**src/rtl/wb_arb_pkg.sv**
```systemverilog
// Shared definitions for the register-file write-port arbiter:
// FSM state encodings and default sizing constants.
package wb_arb_pkg;

  localparam int unsigned DEF_FIFO_DEPTH = 4;
  localparam int unsigned DEF_MAX_WAIT   = 8;

  typedef enum logic [1:0] {
    IDLE  = 2'd0,
    WAIT  = 2'd1,
    STEAL = 2'd2
  } arb_state_t;

endpackage

```
**src/rtl/wb_arb_fifo.sv**
```systemverilog
// Synchronous FIFO for buffered debug register writes ({addr, data}).
// Exposes full/empty/occupancy and accepts push and pop in the same cycle.
module wb_arb_fifo
  import wb_arb_pkg::*;
#(
  parameter int unsigned WIDTH = 37,
  parameter int unsigned DEPTH = DEF_FIFO_DEPTH
) (
  input  logic                     i_clk,
  input  logic                     i_reset,
  input  logic                     i_push,
  input  logic [WIDTH-1:0]         i_data,
  input  logic                     i_pop,
  output logic [WIDTH-1:0]         o_data,
  output logic                     o_full,
  output logic                     o_empty,
  output logic [$clog2(DEPTH):0]   o_count
);

  localparam int unsigned AW = $clog2(DEPTH);

  logic [WIDTH-1:0] r_mem [DEPTH];
  logic [AW-1:0]    r_wr_ptr;
  logic [AW-1:0]    r_rd_ptr;
  logic [AW:0]      r_count;
  logic             w_push;
  logic             w_pop;

  assign w_push  = i_push && !o_full;
  assign w_pop   = i_pop && !o_empty;
  assign o_full  = (r_count == (AW+1)'(DEPTH));
  assign o_empty = (r_count == '0);
  assign o_count = r_count;
  assign o_data  = r_mem[r_rd_ptr];

  // Pointer and occupancy tracking; reset drops all queued entries
  always_ff @(posedge i_clk or posedge i_reset) begin
    if (i_reset) begin
      r_wr_ptr <= '0;
      r_rd_ptr <= '0;
      r_count  <= '0;
    end else begin
      if (w_push) r_wr_ptr <= r_wr_ptr + 1'b1;
      if (w_pop)  r_rd_ptr <= r_rd_ptr + 1'b1;
      case ({w_push, w_pop})
        2'b10:   r_count <= r_count + 1'b1;
        2'b01:   r_count <= r_count - 1'b1;
        default: r_count <= r_count;
      endcase
    end
  end

  // Entry storage; contents are only meaningful between the pointers
  always_ff @(posedge i_clk) begin
    if (w_push) r_mem[r_wr_ptr] <= i_data;
  end

endmodule

```
**src/rtl/wb_regfile_write_arbiter.sv**
```systemverilog
// Register-file write-port arbiter: pipeline writeback has priority with zero
// added latency; debug writes queue in a FIFO and drain into idle slots.
// Build option WB_ARB_STARVE_EN adds a starvation counter that steals one
// writeback slot (via o_stall_req) when the FIFO head has waited MAX_WAIT cycles.
module wb_regfile_write_arbiter
  import wb_arb_pkg::*;
#(
  parameter int unsigned BITS_SIZE  = 32,
  parameter int unsigned BITS_REGS  = 5,
  parameter int unsigned FIFO_DEPTH = DEF_FIFO_DEPTH,
  parameter int unsigned MAX_WAIT   = DEF_MAX_WAIT
) (
  input  logic                          i_clk,
  input  logic                          i_reset,
  input  logic                          i_wb_reg_write,
  input  logic [BITS_REGS-1:0]          i_wb_addr,
  input  logic [BITS_SIZE-1:0]          i_wb_data,
  input  logic                          i_dbg_valid,
  input  logic [BITS_REGS-1:0]          i_dbg_addr,
  input  logic [BITS_SIZE-1:0]          i_dbg_data,
  output logic                          o_dbg_ready,
  output logic                          o_rf_write,
  output logic [BITS_REGS-1:0]          o_rf_addr,
  output logic [BITS_SIZE-1:0]          o_rf_data,
  output logic                          o_stall_req,
  output logic [$clog2(FIFO_DEPTH):0]   o_dbg_pending
);

  localparam int unsigned EW = BITS_REGS + BITS_SIZE;
  localparam int unsigned PW = $clog2(FIFO_DEPTH) + 1;

  logic [EW-1:0]        w_head;
  logic [BITS_REGS-1:0] w_head_addr;
  logic [BITS_SIZE-1:0] w_head_data;
  logic                 w_full;
  logic                 w_empty;
  logic [PW-1:0]        w_count;
  logic                 w_push;
  logic                 w_pop;
  logic                 w_pipe_busy;
  logic                 w_last_pop;
  logic                 w_steal;
  arb_state_t           r_state;

  assign w_head_addr   = w_head[EW-1 -: BITS_REGS];
  assign w_head_data   = w_head[BITS_SIZE-1:0];
  assign w_push        = i_dbg_valid && !w_full;
  assign w_pipe_busy   = i_wb_reg_write && (i_wb_addr != '0);
  // FIFO goes empty at the next edge: last entry leaves and nothing arrives
  assign w_last_pop    = w_pop && !w_push && (w_count == PW'(1));
  assign o_dbg_ready   = !w_full;
  assign o_dbg_pending = w_count;
  assign o_stall_req   = w_steal;

  wb_arb_fifo #(
    .WIDTH (EW),
    .DEPTH (FIFO_DEPTH)
  ) u_fifo (
    .i_clk   (i_clk),
    .i_reset (i_reset),
    .i_push  (w_push),
    .i_data  ({i_dbg_addr, i_dbg_data}),
    .i_pop   (w_pop),
    .o_data  (w_head),
    .o_full  (w_full),
    .o_empty (w_empty),
    .o_count (w_count)
  );

  // Write-port selection: stolen slot, then pipeline, then idle-slot drain
  always_comb begin
    w_pop      = 1'b0;
    o_rf_write = 1'b0;
    o_rf_addr  = '0;
    o_rf_data  = '0;
    if (!i_reset) begin
      if (w_steal) begin
        w_pop      = !w_empty;
        o_rf_write = !w_empty && (w_head_addr != '0);
        o_rf_addr  = w_head_addr;
        o_rf_data  = w_head_data;
      end else if (w_pipe_busy) begin
        o_rf_write = 1'b1;
        o_rf_addr  = i_wb_addr;
        o_rf_data  = i_wb_data;
      end else if (!w_empty) begin
        w_pop      = 1'b1;
        o_rf_write = (w_head_addr != '0);
        o_rf_addr  = w_head_addr;
        o_rf_data  = w_head_data;
      end
    end
  end

`ifdef WB_ARB_STARVE_EN
  localparam int unsigned CW = (MAX_WAIT > 1) ? $clog2(MAX_WAIT) : 1;

  logic [CW-1:0] r_wait_cnt;
  logic          r_stall;

  assign w_steal = r_stall;

  // Starvation FSM: counts unpopped head cycles and requests a one-cycle steal
  always_ff @(posedge i_clk or posedge i_reset) begin
    if (i_reset) begin
      r_state    <= IDLE;
      r_wait_cnt <= '0;
      r_stall    <= 1'b0;
    end else begin
      case (r_state)
        IDLE: begin
          if (w_push) r_state <= WAIT;
        end
        WAIT: begin
          if (w_pop) begin
            r_wait_cnt <= '0;
            if (w_last_pop) r_state <= IDLE;
          end else if (r_wait_cnt == CW'(MAX_WAIT - 1)) begin
            r_wait_cnt <= '0;
            r_stall    <= 1'b1;
            r_state    <= STEAL;
          end else begin
            r_wait_cnt <= r_wait_cnt + 1'b1;
          end
        end
        STEAL: begin
          r_stall    <= 1'b0;
          r_wait_cnt <= '0;
          r_state    <= w_last_pop ? IDLE : WAIT;
        end
        default: begin
          r_state    <= IDLE;
          r_wait_cnt <= '0;
          r_stall    <= 1'b0;
        end
      endcase
    end
  end
`else
  // MAX_WAIT has no role without starvation protection
  logic w_unused_max_wait;
  assign w_unused_max_wait = (MAX_WAIT == 0);
  assign w_steal           = 1'b0;

  // Occupancy FSM only: debug writes drain on idle slots, no slot stealing
  always_ff @(posedge i_clk or posedge i_reset) begin
    if (i_reset) begin
      r_state <= IDLE;
    end else begin
      case (r_state)
        IDLE:    if (w_push) r_state <= WAIT;
        WAIT:    if (w_last_pop) r_state <= IDLE;
        default: r_state <= IDLE;
      endcase
    end
  end
`endif

endmodule

```
**config.mk**
```make
export PLATFORM = asap7
export DESIGN_NAME = wb_regfile_write_arbiter
export DESIGN_NICKNAME = d
export VERILOG_FILES = /design/src/rtl/wb_arb_pkg.sv /design/src/rtl/wb_arb_fifo.sv /design/src/rtl/wb_regfile_write_arbiter.sv
export SDC_FILE = /design/constraint.sdc
export NUM_CORES = 1
export LEC_CHECK = 0
export BUFFER_PORTS_ARGS = -buffer_cell BUFx2_ASAP7_75t_R
export CAP_MARGIN = 20
export CORE_MARGIN = 1
export CORE_UTILIZATION = 42
export CORNER = TC
export CTS_CLUSTER_SIZE = 24
export DETAILED_ROUTE_END_ITERATION = 16
export GPL_TIMING_DRIVEN = 0
export PLACE_DENSITY = 0.63
export RECOVER_POWER = 50
export REMOVE_ABC_BUFFERS = 1
export SYNTH_ARGS = -nofsm -noshare
export SYNTH_HDL_FRONTEND = slang
export SYNTH_SLANG_ARGS = --single-unit
```
**constraint.sdc**
```tcl
# times in ps, capacitances in fF
create_clock -name i_clk -period 390 [get_ports i_clk]
set_input_delay 39 -clock i_clk [delete_from_list [all_inputs] [get_ports i_clk]]
set_output_delay 39 -clock i_clk [all_outputs]
set_load 1 [all_outputs]
```
==> run summary, run 1 <==
Routed vias -> 7735
Leak -> 109.9 nW
Post-layout min period -> 407.6 ps
Setup crit end kind -> primary output
Register-to-register path setup slack -> -12 ps
Largest area contributor in the netlist -> DFFHQNx1
CTS tree -> done
Drt total wl -> 2.238 mm
Root buffer cell -> BUFx4
Post-place setup slack -> -112.6 ps
Finished Layout Cells -> 1145
Crit. Startpoint -> u_fifo.r_rd_ptr[0]
Post-synth top cells -> AO21x1 (187), NOR2x1 (151), DFFHQNx1 (148), INVx1 (48)
Die width -> 18.06 um
Max incr delay on CP -> 67 ps
H-Tree Depth -> 4
Internal power -> 1.962 mW
Syn avg cell area -> 0.1317 um2
CP arrival -> 369 ps
Clock Path Buffers -> 2
CP dominant cell by count -> AO21x1
Core ar. -> 254.6 um2
Clock sink total -> 155
Max Slew Vio Count -> 0
Initial core utilization -> 42.56%
DR iter-0 viols -> 146
Post-synth cell types -> 27
Final period utilization -> 104.5%
Min-delay src -> i_dbg_data[27]
Setup Crit Path Kind -> reg -> out
Clock power frac -> 15.5%
Final hold viol count -> 0
Largest delay share family, worst path -> compound AO/OA/AOI/OAI gates
First-pass iteration count of the detailed router -> 4
Post-synthesis sequential area ratio -> 42.28%
CP Buf/Inv Count -> 4
Max FO, Critical Path -> 8
First-pass GRT wire length -> 3.503 mm
M4 usage -> 2.397%
Worst-margin pin slew -> 192.8 ps
Max stage delay cell, worst path -> DFFASRHQNx1
PwrDens -> 22360 nW/um2
Clock Latency Late Sink -> 83 ps
Area growth from synthesis to layout -> 21.10%
Peak supply drop -> 7.090 mV
GRT Max-Usage Layer -> M2
Max Cap Violations -> 0
Reg-to-reg startpoint -> u_fifo.o_count[0]
Grt M3 use -> 15.94%
Crit-path cells -> BUFx10 -> BUFx12f -> BUFx6f -> NAND2x1 -> OA211x2 -> AO21x1 -> OR5x1 -> AO21x1 -> BUFx3
Setup Viol. Count Final -> 25
Vias in the first global route -> 7314
Mapped Cells -> 823
WP data required -> 351 ps
Antenna diodes -> 0
Post-DRT Antenna Nets -> 0
Yosys reg bits -> 155
Most frequent cell after synthesis -> AO21x1
Site row count -> 59
Clock transition at path regs -> 17 ps
GRT Util Overall -> 8.365%
Port bufs -> 119
Largest net degree at the start of global routing -> 76
Net Sw Frac -> 33.15%
DRC errors left -> 0
Fraction of layout instances using a drive strength above 1 -> 34.37%
Critical Path Start Type -> register
RSZ-0062 raised after global routing -> yes
Mapped Area -> 108.4 um2
Most common flop cell mapped by yosys -> DFFHQNx1
Synth top area cells -> DFFHQNx1 (40%), AO21x1 (15%), NOR2x1 (12%)
Clk_skew -> 4.829 ps
Dpl cells -> 1025
Routed WL per cell -> 1.955 um
Yosys top cell area share -> 39.83%
Worst min-delay path class -> in -> reg
Total CTS buffers -> 17
Switching pwr -> 0.9727 mW
M2 Use GR -> 20.46%
Placer Congestion -> 0.5152
DR vias/cell -> 6.755
Nets@finish -> 1093
Top Ports -> 121
Detailed placement HPWL -> 1.444 mm
Combinational power share -> 46.6%
Relative slew slack -> 39.75%
FFs w/ async S/R, synth -> 4.516%
Yosys warnings -> 1
Die Height -> 18.06 um
Reg power frac -> 37.9%
Status -> complete, but fails checks
Min Hold Slack -> 12.61 ps
Failing checks -> negative setup slack
Total die area -> 326.2 um2
Maximum clock rate -> 2453 MHz
Congestion Overflow GR -> 0
Worst setup margin -> -17.60 ps
## state kept, by name (all words and copies together) (netlist names)
name and count:
u_fifo.r_wr_ptr 2, u_fifo.r_mem 148, u_fifo.o_count 3, u_fifo.r_rd_ptr 2
## metrics by stage
stage / cell area (um2) / power, mW / TNS, ps / util [%]
2_1_floorplan: 100.7 / 2.139 / -17106 / -
5_1_grt: 131.2 / 3.043 / -824.4 / 51.53
3_5_place_dp: 118.4 / 2.422 / -2805 / 46.48
3_3_place_gp: 112.8 / 2.255 / -28563 / 44.31
6_report: 131.2 / 2.934 / -219.1 / 51.53
4_1_cts: 132.2 / 2.962 / -34.59 / 51.92
## cells in the final DEF, fill, tap and decap left out, drive strengths merged
| master | synthesis | routed |
|---|---|---|
| NOR2 | 151 | 151 |
| AND2 | 2 | 2 |
| AND3 | 8 | 8 |
| DFFASRHQN | 7 | 7 |
| AO21 | 187 | 187 |
| DFFHQN | 148 | 148 |
| CKINVDC | 0 | 2 |
| BUF | 67 | 260 |
| OA21 | 2 | 2 |
| TIELO | 1 | 1 |
| OA211 | 37 | 37 |
| AOI211 | 1 | 1 |
| OAI21 | 38 | 38 |
| NAND2 | 38 | 38 |
| AO32 | 37 | 37 |
| OR2 | 38 | 38 |
| OR5 | 3 | 3 |
| XNOR2 | 7 | 7 |
| OR4 | 2 | 2 |
| INV | 48 | 51 |
| TIEHI | 1 | 7 |
## metal layers
layer,wire length [um],vias up,part of all wire (%)
M7,0,-,0
M6,0,0,0
M5,68,0,3.0
M4,153,75,6.8
M3,1020,342,46
M2,995,4149,44
M1,-,3169,-
## power by group through the flow
| stage | Combinational [mW] | Clock, mW | Sequential, mW |
|---|---|---|---|
| floorplan | 0.971 | 0 | 1.17 |
| global placement | 1.07 | 0 | 1.18 |
| detailed placement | 1.29 | 0 | 1.13 |
| CTS | 1.39 | 0.462 | 1.11 |
| global route | 1.44 | 0.476 | 1.13 |
| finish | 1.37 | 0.456 | 1.11 |
## worst paths after layout
path / end / cells after the start
setup / recovery: o_rf_write / 9
setup reg to reg: u_fifo.r_mem[1][18] / 7
hold reg to reg: u_fifo.r_mem[1][7] / 2
min in group asynchronous: u_fifo.r_rd_ptr[0] / 3
max in group asynchronous: u_fifo.r_wr_ptr[0] / 3
hold / removal: u_fifo.r_mem[0][27] / 4
## what timing repair did
item                                   4_1_cts  5_1_grt
setup endpoints to repair                   38       29
setup buffers                               10        0
endpoints found under the hold margin      149        4
pin swaps                                    3        1
cloned                                       4        0
gates resized for setup                     38       11
hold buffers                                75        1
## worst register-to-register path, stage by stage (launching register included)
cell and delay (ps):
DFFASRHQNx1 83, NAND2x2 31, OA21x2 38, AND3x1 82, BUFx2 72, BUFx16f 43
NOR2x1 24, AO21x1 23
## cell type report
| class | count | area (um2) |
|---|---|---|
| tap | 118 | 3.441 |
| clock inverter | 5 | 0.7144 |
| multi-input combinational | 551 | 52.42 |
| tie | 8 | 0.3499 |
| timing repair buffer | 234 | 20.89 |
| inverter | 48 | 2.552 |
| fill | 1420 | 123.4 |
| sequential | 155 | 45.81 |
| clock buffer | 26 | 5.045 |
## cell families after synthesis
| logic type | count (synthesis) | synth area share (%) |
|---|---|---|
| buffers and inverters | 115 | 9.230 |
| DFF | 155 | 42.28 |
| AOI/OAI and AO/OA | 302 | 27.50 |
| xor gates and xnor gates | 7 | 1.063 |
| and+or+nand+nor | 242 | 19.85 |
| other | 2 | 0.08073 |
Power figures use the tool's default switching activity.
==> run 2, diff against run 1 <==
MAX_ROUTING_LAYER = M5   (was not set)
==> run summary, run 2 (synthesized netlist as in run 1, its figures left out) <==
Status -> complete, but fails checks
Failing checks -> negative setup slack
Max FFs per register -> 148 (unchanged)
Die width -> 18.06 um (unchanged)
Worst-margin pin slew -> 191.2 ps (-1.545 ps)
Commonest non-fill, non-tap cell in the layout -> BUFx2
Top Ports -> 121 (unchanged)
DRC errors left -> 0 (unchanged)
Relative slew slack -> 40.23% (+0.48 points)
Area growth from synthesis to layout -> 21.10% (unchanged)
Routed vias -> 7707 (-0.36%)
Routed WL per cell -> 1.949 um (-0.27%)
Maximum clock rate -> 2455 MHz (about the same)
Final Util -> 51.53% (unchanged)
CP arrival -> 368 ps (about the same)
Core ar. -> 254.6 um2 (unchanged)
Final hold viol count -> 0 (unchanged)
Worst setup margin -> -17.34 ps (+0.2654 ps)
CTS tree -> done
Largest delay share family, worst path -> compound AO/OA/AOI/OAI gates
Drt total wl -> 2.232 mm (-0.27%)
Post-DRT Antenna Nets -> 0 (unchanged)
Total die area -> 326.2 um2 (unchanged)
Max Cap Violations -> 0 (unchanged)
Antenna diodes -> 0 (unchanged)
CP dominant cell by count -> AO21x1
Max stage delay cell, worst path -> DFFASRHQNx1
RSZ-0062 raised after global routing -> yes
Leak -> 109.9 nW (unchanged)
Fraction of layout instances using a drive strength above 1 -> 34.37% (unchanged)
Setup Crit Path Kind -> reg -> out
Most flop-heavy register -> u_fifo.r_mem
Most frequent cells in the layout -> BUFx2 (196), AO21x1 (187), NOR2x1 (151), DFFHQNx1 (148), INVx1 (46)
Overall power -> 2.934 mW (about the same)
Critical Path Start Type -> register
Congestion Overflow GR -> 0 (unchanged)
Final period utilization -> 104.4% (about the same)
Worst min-delay path class -> in -> reg
Initial core utilization -> 42.56% (unchanged)
Max FO, Critical Path -> 8 (unchanged)
WP data required -> 351 ps (about the same)
Placer Congestion -> 0.5496 (+6.7%)
DR vias/cell -> 6.731 (-0.36%)
Crit-path cells -> BUFx10 -> BUFx12f -> BUFx6f -> NAND2x1 -> OA211x2 -> AO21x1 -> OR5x1 -> AO21x1 -> BUFx3
Clock transition at path regs -> 17 ps (about the same)
Vias in the first global route -> 7302 (-0.16%)
First-pass GRT wire length -> 3.507 mm (+0.11%)
First-pass iteration count of the detailed router -> 4 (unchanged)
Clock Latency Late Sink -> 83 ps (about the same)
Detailed placement HPWL -> 1.444 mm (unchanged)
Root buffer cell -> BUFx4
Post-layout min period -> 407.3 ps (-0.2654 ps)
DR iter-0 viols -> 122 (-16%)
Max incr delay on CP -> 67 ps (about the same)
Site row count -> 59 (unchanged)
Clock sink total -> 155 (unchanged)
Largest net degree at the start of global routing -> 76 (unchanged)
H-Tree Depth -> 4 (unchanged)
Setup Viol. Count Final -> 21 (-16%)
Peak supply drop -> 7.086 mV (about the same)
Nets@finish -> 1093 (unchanged)
Setup crit end kind -> primary output
Clock Path Buffers -> 2 (unchanged)
GRT Util Overall -> 10.90% (+2.5 points)
Clk_skew -> 4.862 ps (+0.03302 ps)
Post-route cell area -> 131.2 um2 (unchanged)
Placement Cell Area -> 118.4 um2 (unchanged)
Total CTS buffers -> 17 (unchanged)
Port bufs -> 119 (unchanged)
Die Height -> 18.06 um (unchanged)
PwrDens -> 22360 nW/um2 (about the same)
Max Slew Vio Count -> 0 (unchanged)
CP Buf/Inv Count -> 4 (unchanged)
-- run 2: cell counts in the layout (fill, tap and decap cells not counted) --
Identical to the previous run, type by type.
-- run 2: power by group --
group / internal, mW / total, mW / switching [mW] / leakage (nW)
combinational: 0.766 / 1.37 / 0.601 / 66.6
clock: 0.273 / 0.455 / 0.182 / 8.11
sequential: 0.923 / 1.11 / 0.189 / 35.3
-- run 2: worst paths after layout --
check | from | endpoint | slack [ps] | depth (start not counted)
max | u_fifo.r_rd_ptr[0] | o_rf_write | -17 | 9
min reg2reg | u_fifo.r_mem[1][7] | u_fifo.r_mem[1][7] | 70 | 2
min in group asynchronous | i_reset | u_fifo.r_rd_ptr[0] | 49 | 3
max reg2reg | u_fifo.o_count[0] | u_fifo.r_mem[1][18] | -12 | 7
max in group asynchronous | i_reset | u_fifo.r_wr_ptr[0] | 299 | 3
min | i_dbg_data[27] | u_fifo.r_mem[0][27] | 13 | 4
-- run 2: metrics by stage --
step / setup TNS (ps) / hold slack, ps / instances / setup slack (ps)
2_1_floorplan: -17106 / 47.21 / 762 / -454.8
3_3_place_gp: -28582 / 69.02 / 999 / -715.3
3_5_place_dp: -2809 / 68.92 / 1025 / -112.6
4_1_cts: -35.52 / 0.04916 / 1144 / -20.78
5_1_grt: -823.8 / 9.426 / 1145 / -31.86
6_report: -202.8 / 12.65 / 1145 / -17.34
-- run 2: worst register-to-register path, stage by stage, from the launching register on --
cell and delay (ps):
DFFASRHQNx1 82, NAND2x2 31, OA21x2 38, AND3x1 83, BUFx2 72, BUFx16f 43, NOR2x1 24, AO21x1 23
-- run 2: final cells by class --
class	count	area, um2
fill	1420	123.4
multi-input combinational	551	52.42
sequential	155	45.81
timing repair buffer	234	20.89
clock buffer	26	5.045
tap	118	3.441
inverter	48	2.552
clock inverter	5	0.7144
tie	8	0.3499
-- run 2: layer usage --
layer,routed length [um],track usage [%],vias up
M1,-,-,3169
M2,1014,20.76,4129
M3,1016,15.95,333
M4,132,2.072,76
M5,69,2.179,0
M6,0,-,0
M7,0,-,-
-- run 2: timing repair --
action / in CTS / in global routing
setup endpoints to repair: 38 / 29
endpoints found under the hold margin: 149 / 4
hold buffers: 75 / 1
resized for setup: 38 / 11
gates cloned: 4 / 0
setup buffers: 10 / 0
pin swaps: 3 / 1
==> run 3, diff against run 2 <==
==> constraint.sdc (replaced) <==
# times in ps, capacitances in fF
create_clock -name i_clk -period 390 [get_ports i_clk]
set_input_delay 19.5 -clock i_clk [delete_from_list [all_inputs] [get_ports i_clk]]
set_output_delay 19.5 -clock i_clk [all_outputs]
set_load 1 [all_outputs]
==> run summary, run 3 (synthesized netlist as in run 1, its figures left out) <==
Peak supply drop -> 7.448 mV (+5.1%)
Total CTS buffers -> 17 (unchanged)
CTS tree -> done
Hold Path Cell Cnt -> 4 (unchanged)
WP data required -> 371 ps (+20 ps)
RSZ-0062 raised after global routing -> yes
Max incr delay on CP -> 69 ps (+2 ps)
Reg-to-reg startpoint -> u_fifo.o_count[0]
M3 WL -> 1.011 mm (-0.49%)
Setup crit end kind -> primary output
Final hold viol count -> 0 (unchanged)
M4 WL post-DR -> 137 um (+3.8%)
Register-to-register path setup slack -> 12 ps (+25 ps)
Area growth from synthesis to layout -> 25.94%
Top Ports -> 121 (unchanged)
Largest net degree at the start of global routing -> 76 (unchanged)
Fraction of layout instances using a drive strength above 1 -> 39.28% (+4.9 points)
Max FO, Critical Path -> 5 (-3)
Antenna diodes -> 0 (unchanged)
Die Height -> 18.06 um (unchanged)
First-pass iteration count of the detailed router -> 3 (-1)
Placement Cell Area -> 118.4 um2 (unchanged)
Vias in the first global route -> 7618 (+4.3%)
Register-to-Register Path Depth -> 7 (unchanged)
Nets@finish -> 1171 (+7.1%)
Clock Path Buffers -> 2 (unchanged)
DR iter-0 viols -> 175 (+43%)
Most flop-heavy register -> u_fifo.r_mem
CP arrival -> 360 ps (-8 ps)
GRT Util Overall -> 10.85% (-0.053 points)
Largest delay share family, worst path -> buffers and inverters
First-pass GRT wire length -> 3.536 mm (+0.83%)
PwrDens -> 21980 nW/um2 (-1.7%)
Site row count -> 59 (unchanged)
Min-delay src -> i_dbg_valid
Critical Path Start Type -> register
DR vias/cell -> 6.540 (-2.8%)
CP Buf/Inv Count -> 4 (unchanged)
Detailed placement HPWL -> 1.444 mm (unchanged)
Max Slew Vio Count -> 0 (unchanged)
Post-layout min period -> 379.6 ps (-27.69 ps)
Max Used Layer -> M5
Max FFs per register -> 148 (unchanged)
Core ar. -> 254.6 um2 (unchanged)
Status -> completed
Most frequent cells in the layout -> BUFx2 (280), AO21x1 (187), NOR2x1 (151), DFFHQNx1 (148), INVx1 (46)
H-Tree Depth -> 4 (unchanged)
Max stage delay cell, worst path -> DFFASRHQNx1
Setup Viol. Count Final -> 0 (-100%)
Placer Congestion -> 0.5496 (unchanged)
Post-route cell area -> 136.5 um2 (+4.0%)
DRC errors left -> 0 (unchanged)
Routed WL per cell -> 1.818 um (-6.7%)
Filler cells -> 1434 (+0.99%)
Root buffer cell -> BUFx4
Routed M2 length -> 1.009 mm (-0.49%)
Overall power -> 2.999 mW (+2.2%)
Clock Latency Late Sink -> 84 ps (about the same)
Port bufs -> 119 (unchanged)
Hold EP -> u_fifo.r_wr_ptr[0]
Total die area -> 326.2 um2 (unchanged)
Max Cap Violations -> 0 (unchanged)
Initial core utilization -> 42.56% (unchanged)
Setup Crit Path Kind -> reg -> out
Leak -> 115.0 nW (+4.6%)
Maximum clock rate -> 2634 MHz (+7.3%)
Post-DRT Antenna Nets -> 0 (unchanged)
Drt total wl -> 2.224 mm (-0.36%)
Crit-path cells -> BUFx10 -> BUFx12f -> BUFx12f -> OA211x2 -> AO21x1 -> OR5x1 -> AO21x1 -> BUFx3
Final period utilization -> 97.35% (-7.1 points)
Clock transition at path regs -> 16 ps (about the same)
Clock sink total -> 155 (unchanged)
Die width -> 18.06 um (unchanged)
Worst flop-to-flop path endpoint -> u_fifo.r_mem[2][21]
Clk_skew -> 5.090 ps (+0.2284 ps)
Congestion Overflow GR -> 0 (unchanged)
Worst min-delay path class -> in -> reg
Routed vias -> 7998 (+3.8%)
Worst-margin pin slew -> 213.9 ps (+22.65 ps)
Min Hold Slack -> 8.976 ps (-3.673 ps)
Relative slew slack -> 33.16% (-7.1 points)
Commonest non-fill, non-tap cell in the layout -> BUFx2
run 3: cell count changes in the layout (fill, tap and decap cells not counted), sizes merged:
cell / before / now
BUF: 260 / 337
CKINVDC: 2 / 1
INV: 51 / 53
run 3: report_power, final:
group / internal (mW) / switching [mW] / total (mW)
Combinational: 0.816 / 0.615 / 1.43
Clock: 0.273 / 0.182 / 0.455
Sequential: 0.923 / 0.190 / 1.11
run 3: cell type report:
cell class              instances  area (um2)  share of cell area [%]
clock buffers                  26       5.045                   3.697
clock inverters                 5      0.7144                  0.5235
inverters                      48       2.449                   1.795
multi-input cells             551       52.46                   38.44
flip-flops and latches        155       45.81                   33.57
well taps                     118       3.441                   2.521
tie cells                       8      0.3499                  0.2564
repair buffers                311       26.08                   19.11
repair inverters                1      0.1166                 0.08547
run 3: worst max path at each step:
stage,from,end,slack (ps),cells past startpoint
2_1_floorplan,u_fifo.r_rd_ptr[0],o_rf_write,-435,5
3_3_place_gp,u_fifo.r_rd_ptr[0],o_rf_write,-696,6
3_5_place_dp,u_fifo.r_rd_ptr[1],o_rf_write,-93,8
4_1_cts,u_fifo.r_rd_ptr[0],o_rf_write,-9,8
5_1_grt,u_fifo.r_rd_ptr[0],o_rf_write,-3,8
6_report,u_fifo.r_rd_ptr[0],o_rf_write,10,8
run 3: tightest hold or removal path, delay by kind of cell:
kind | cells | cell delay (ps)
buf+inv | 2 | 34
xor+xnor | 1 | 28
compound gates | 1 | 24
run 3: what timing repair did:
| item | 4_1_cts | 5_1_grt |
|---|---|---|
| endpoints found under the setup margin | 38 | 11 |
| endpoints found under the hold margin | 151 | 0 |
| setup buffers | 4 | 11 |
| pin swaps | 1 | 3 |
| gates cloned | 0 | 2 |
| hold buffers | 151 | 0 |
| resized for setup | 20 | 12 |
run 3: through the flow:
stage	std cells	setup TNS (ps)	utilization (%)	setup WS (ps)
5_1_grt	1223	-7.893	53.60	-3.214
4_1_cts	1211	-8.992	53.56	-8.992
6_report	1223	0	53.60	10.35
2_1_floorplan	762	-16365	-	-435.3
3_3_place_gp	999	-27834	44.31	-695.8
3_5_place_dp	1025	-2068	46.48	-93.14
run 3: routing by layer:
layer  vias up  GRT usage, %
M1        3325             -
M3         343         16.00
M7           -             -
M6           0             -
M4          72         2.035
M2        4258         20.60
M5           0         2.080
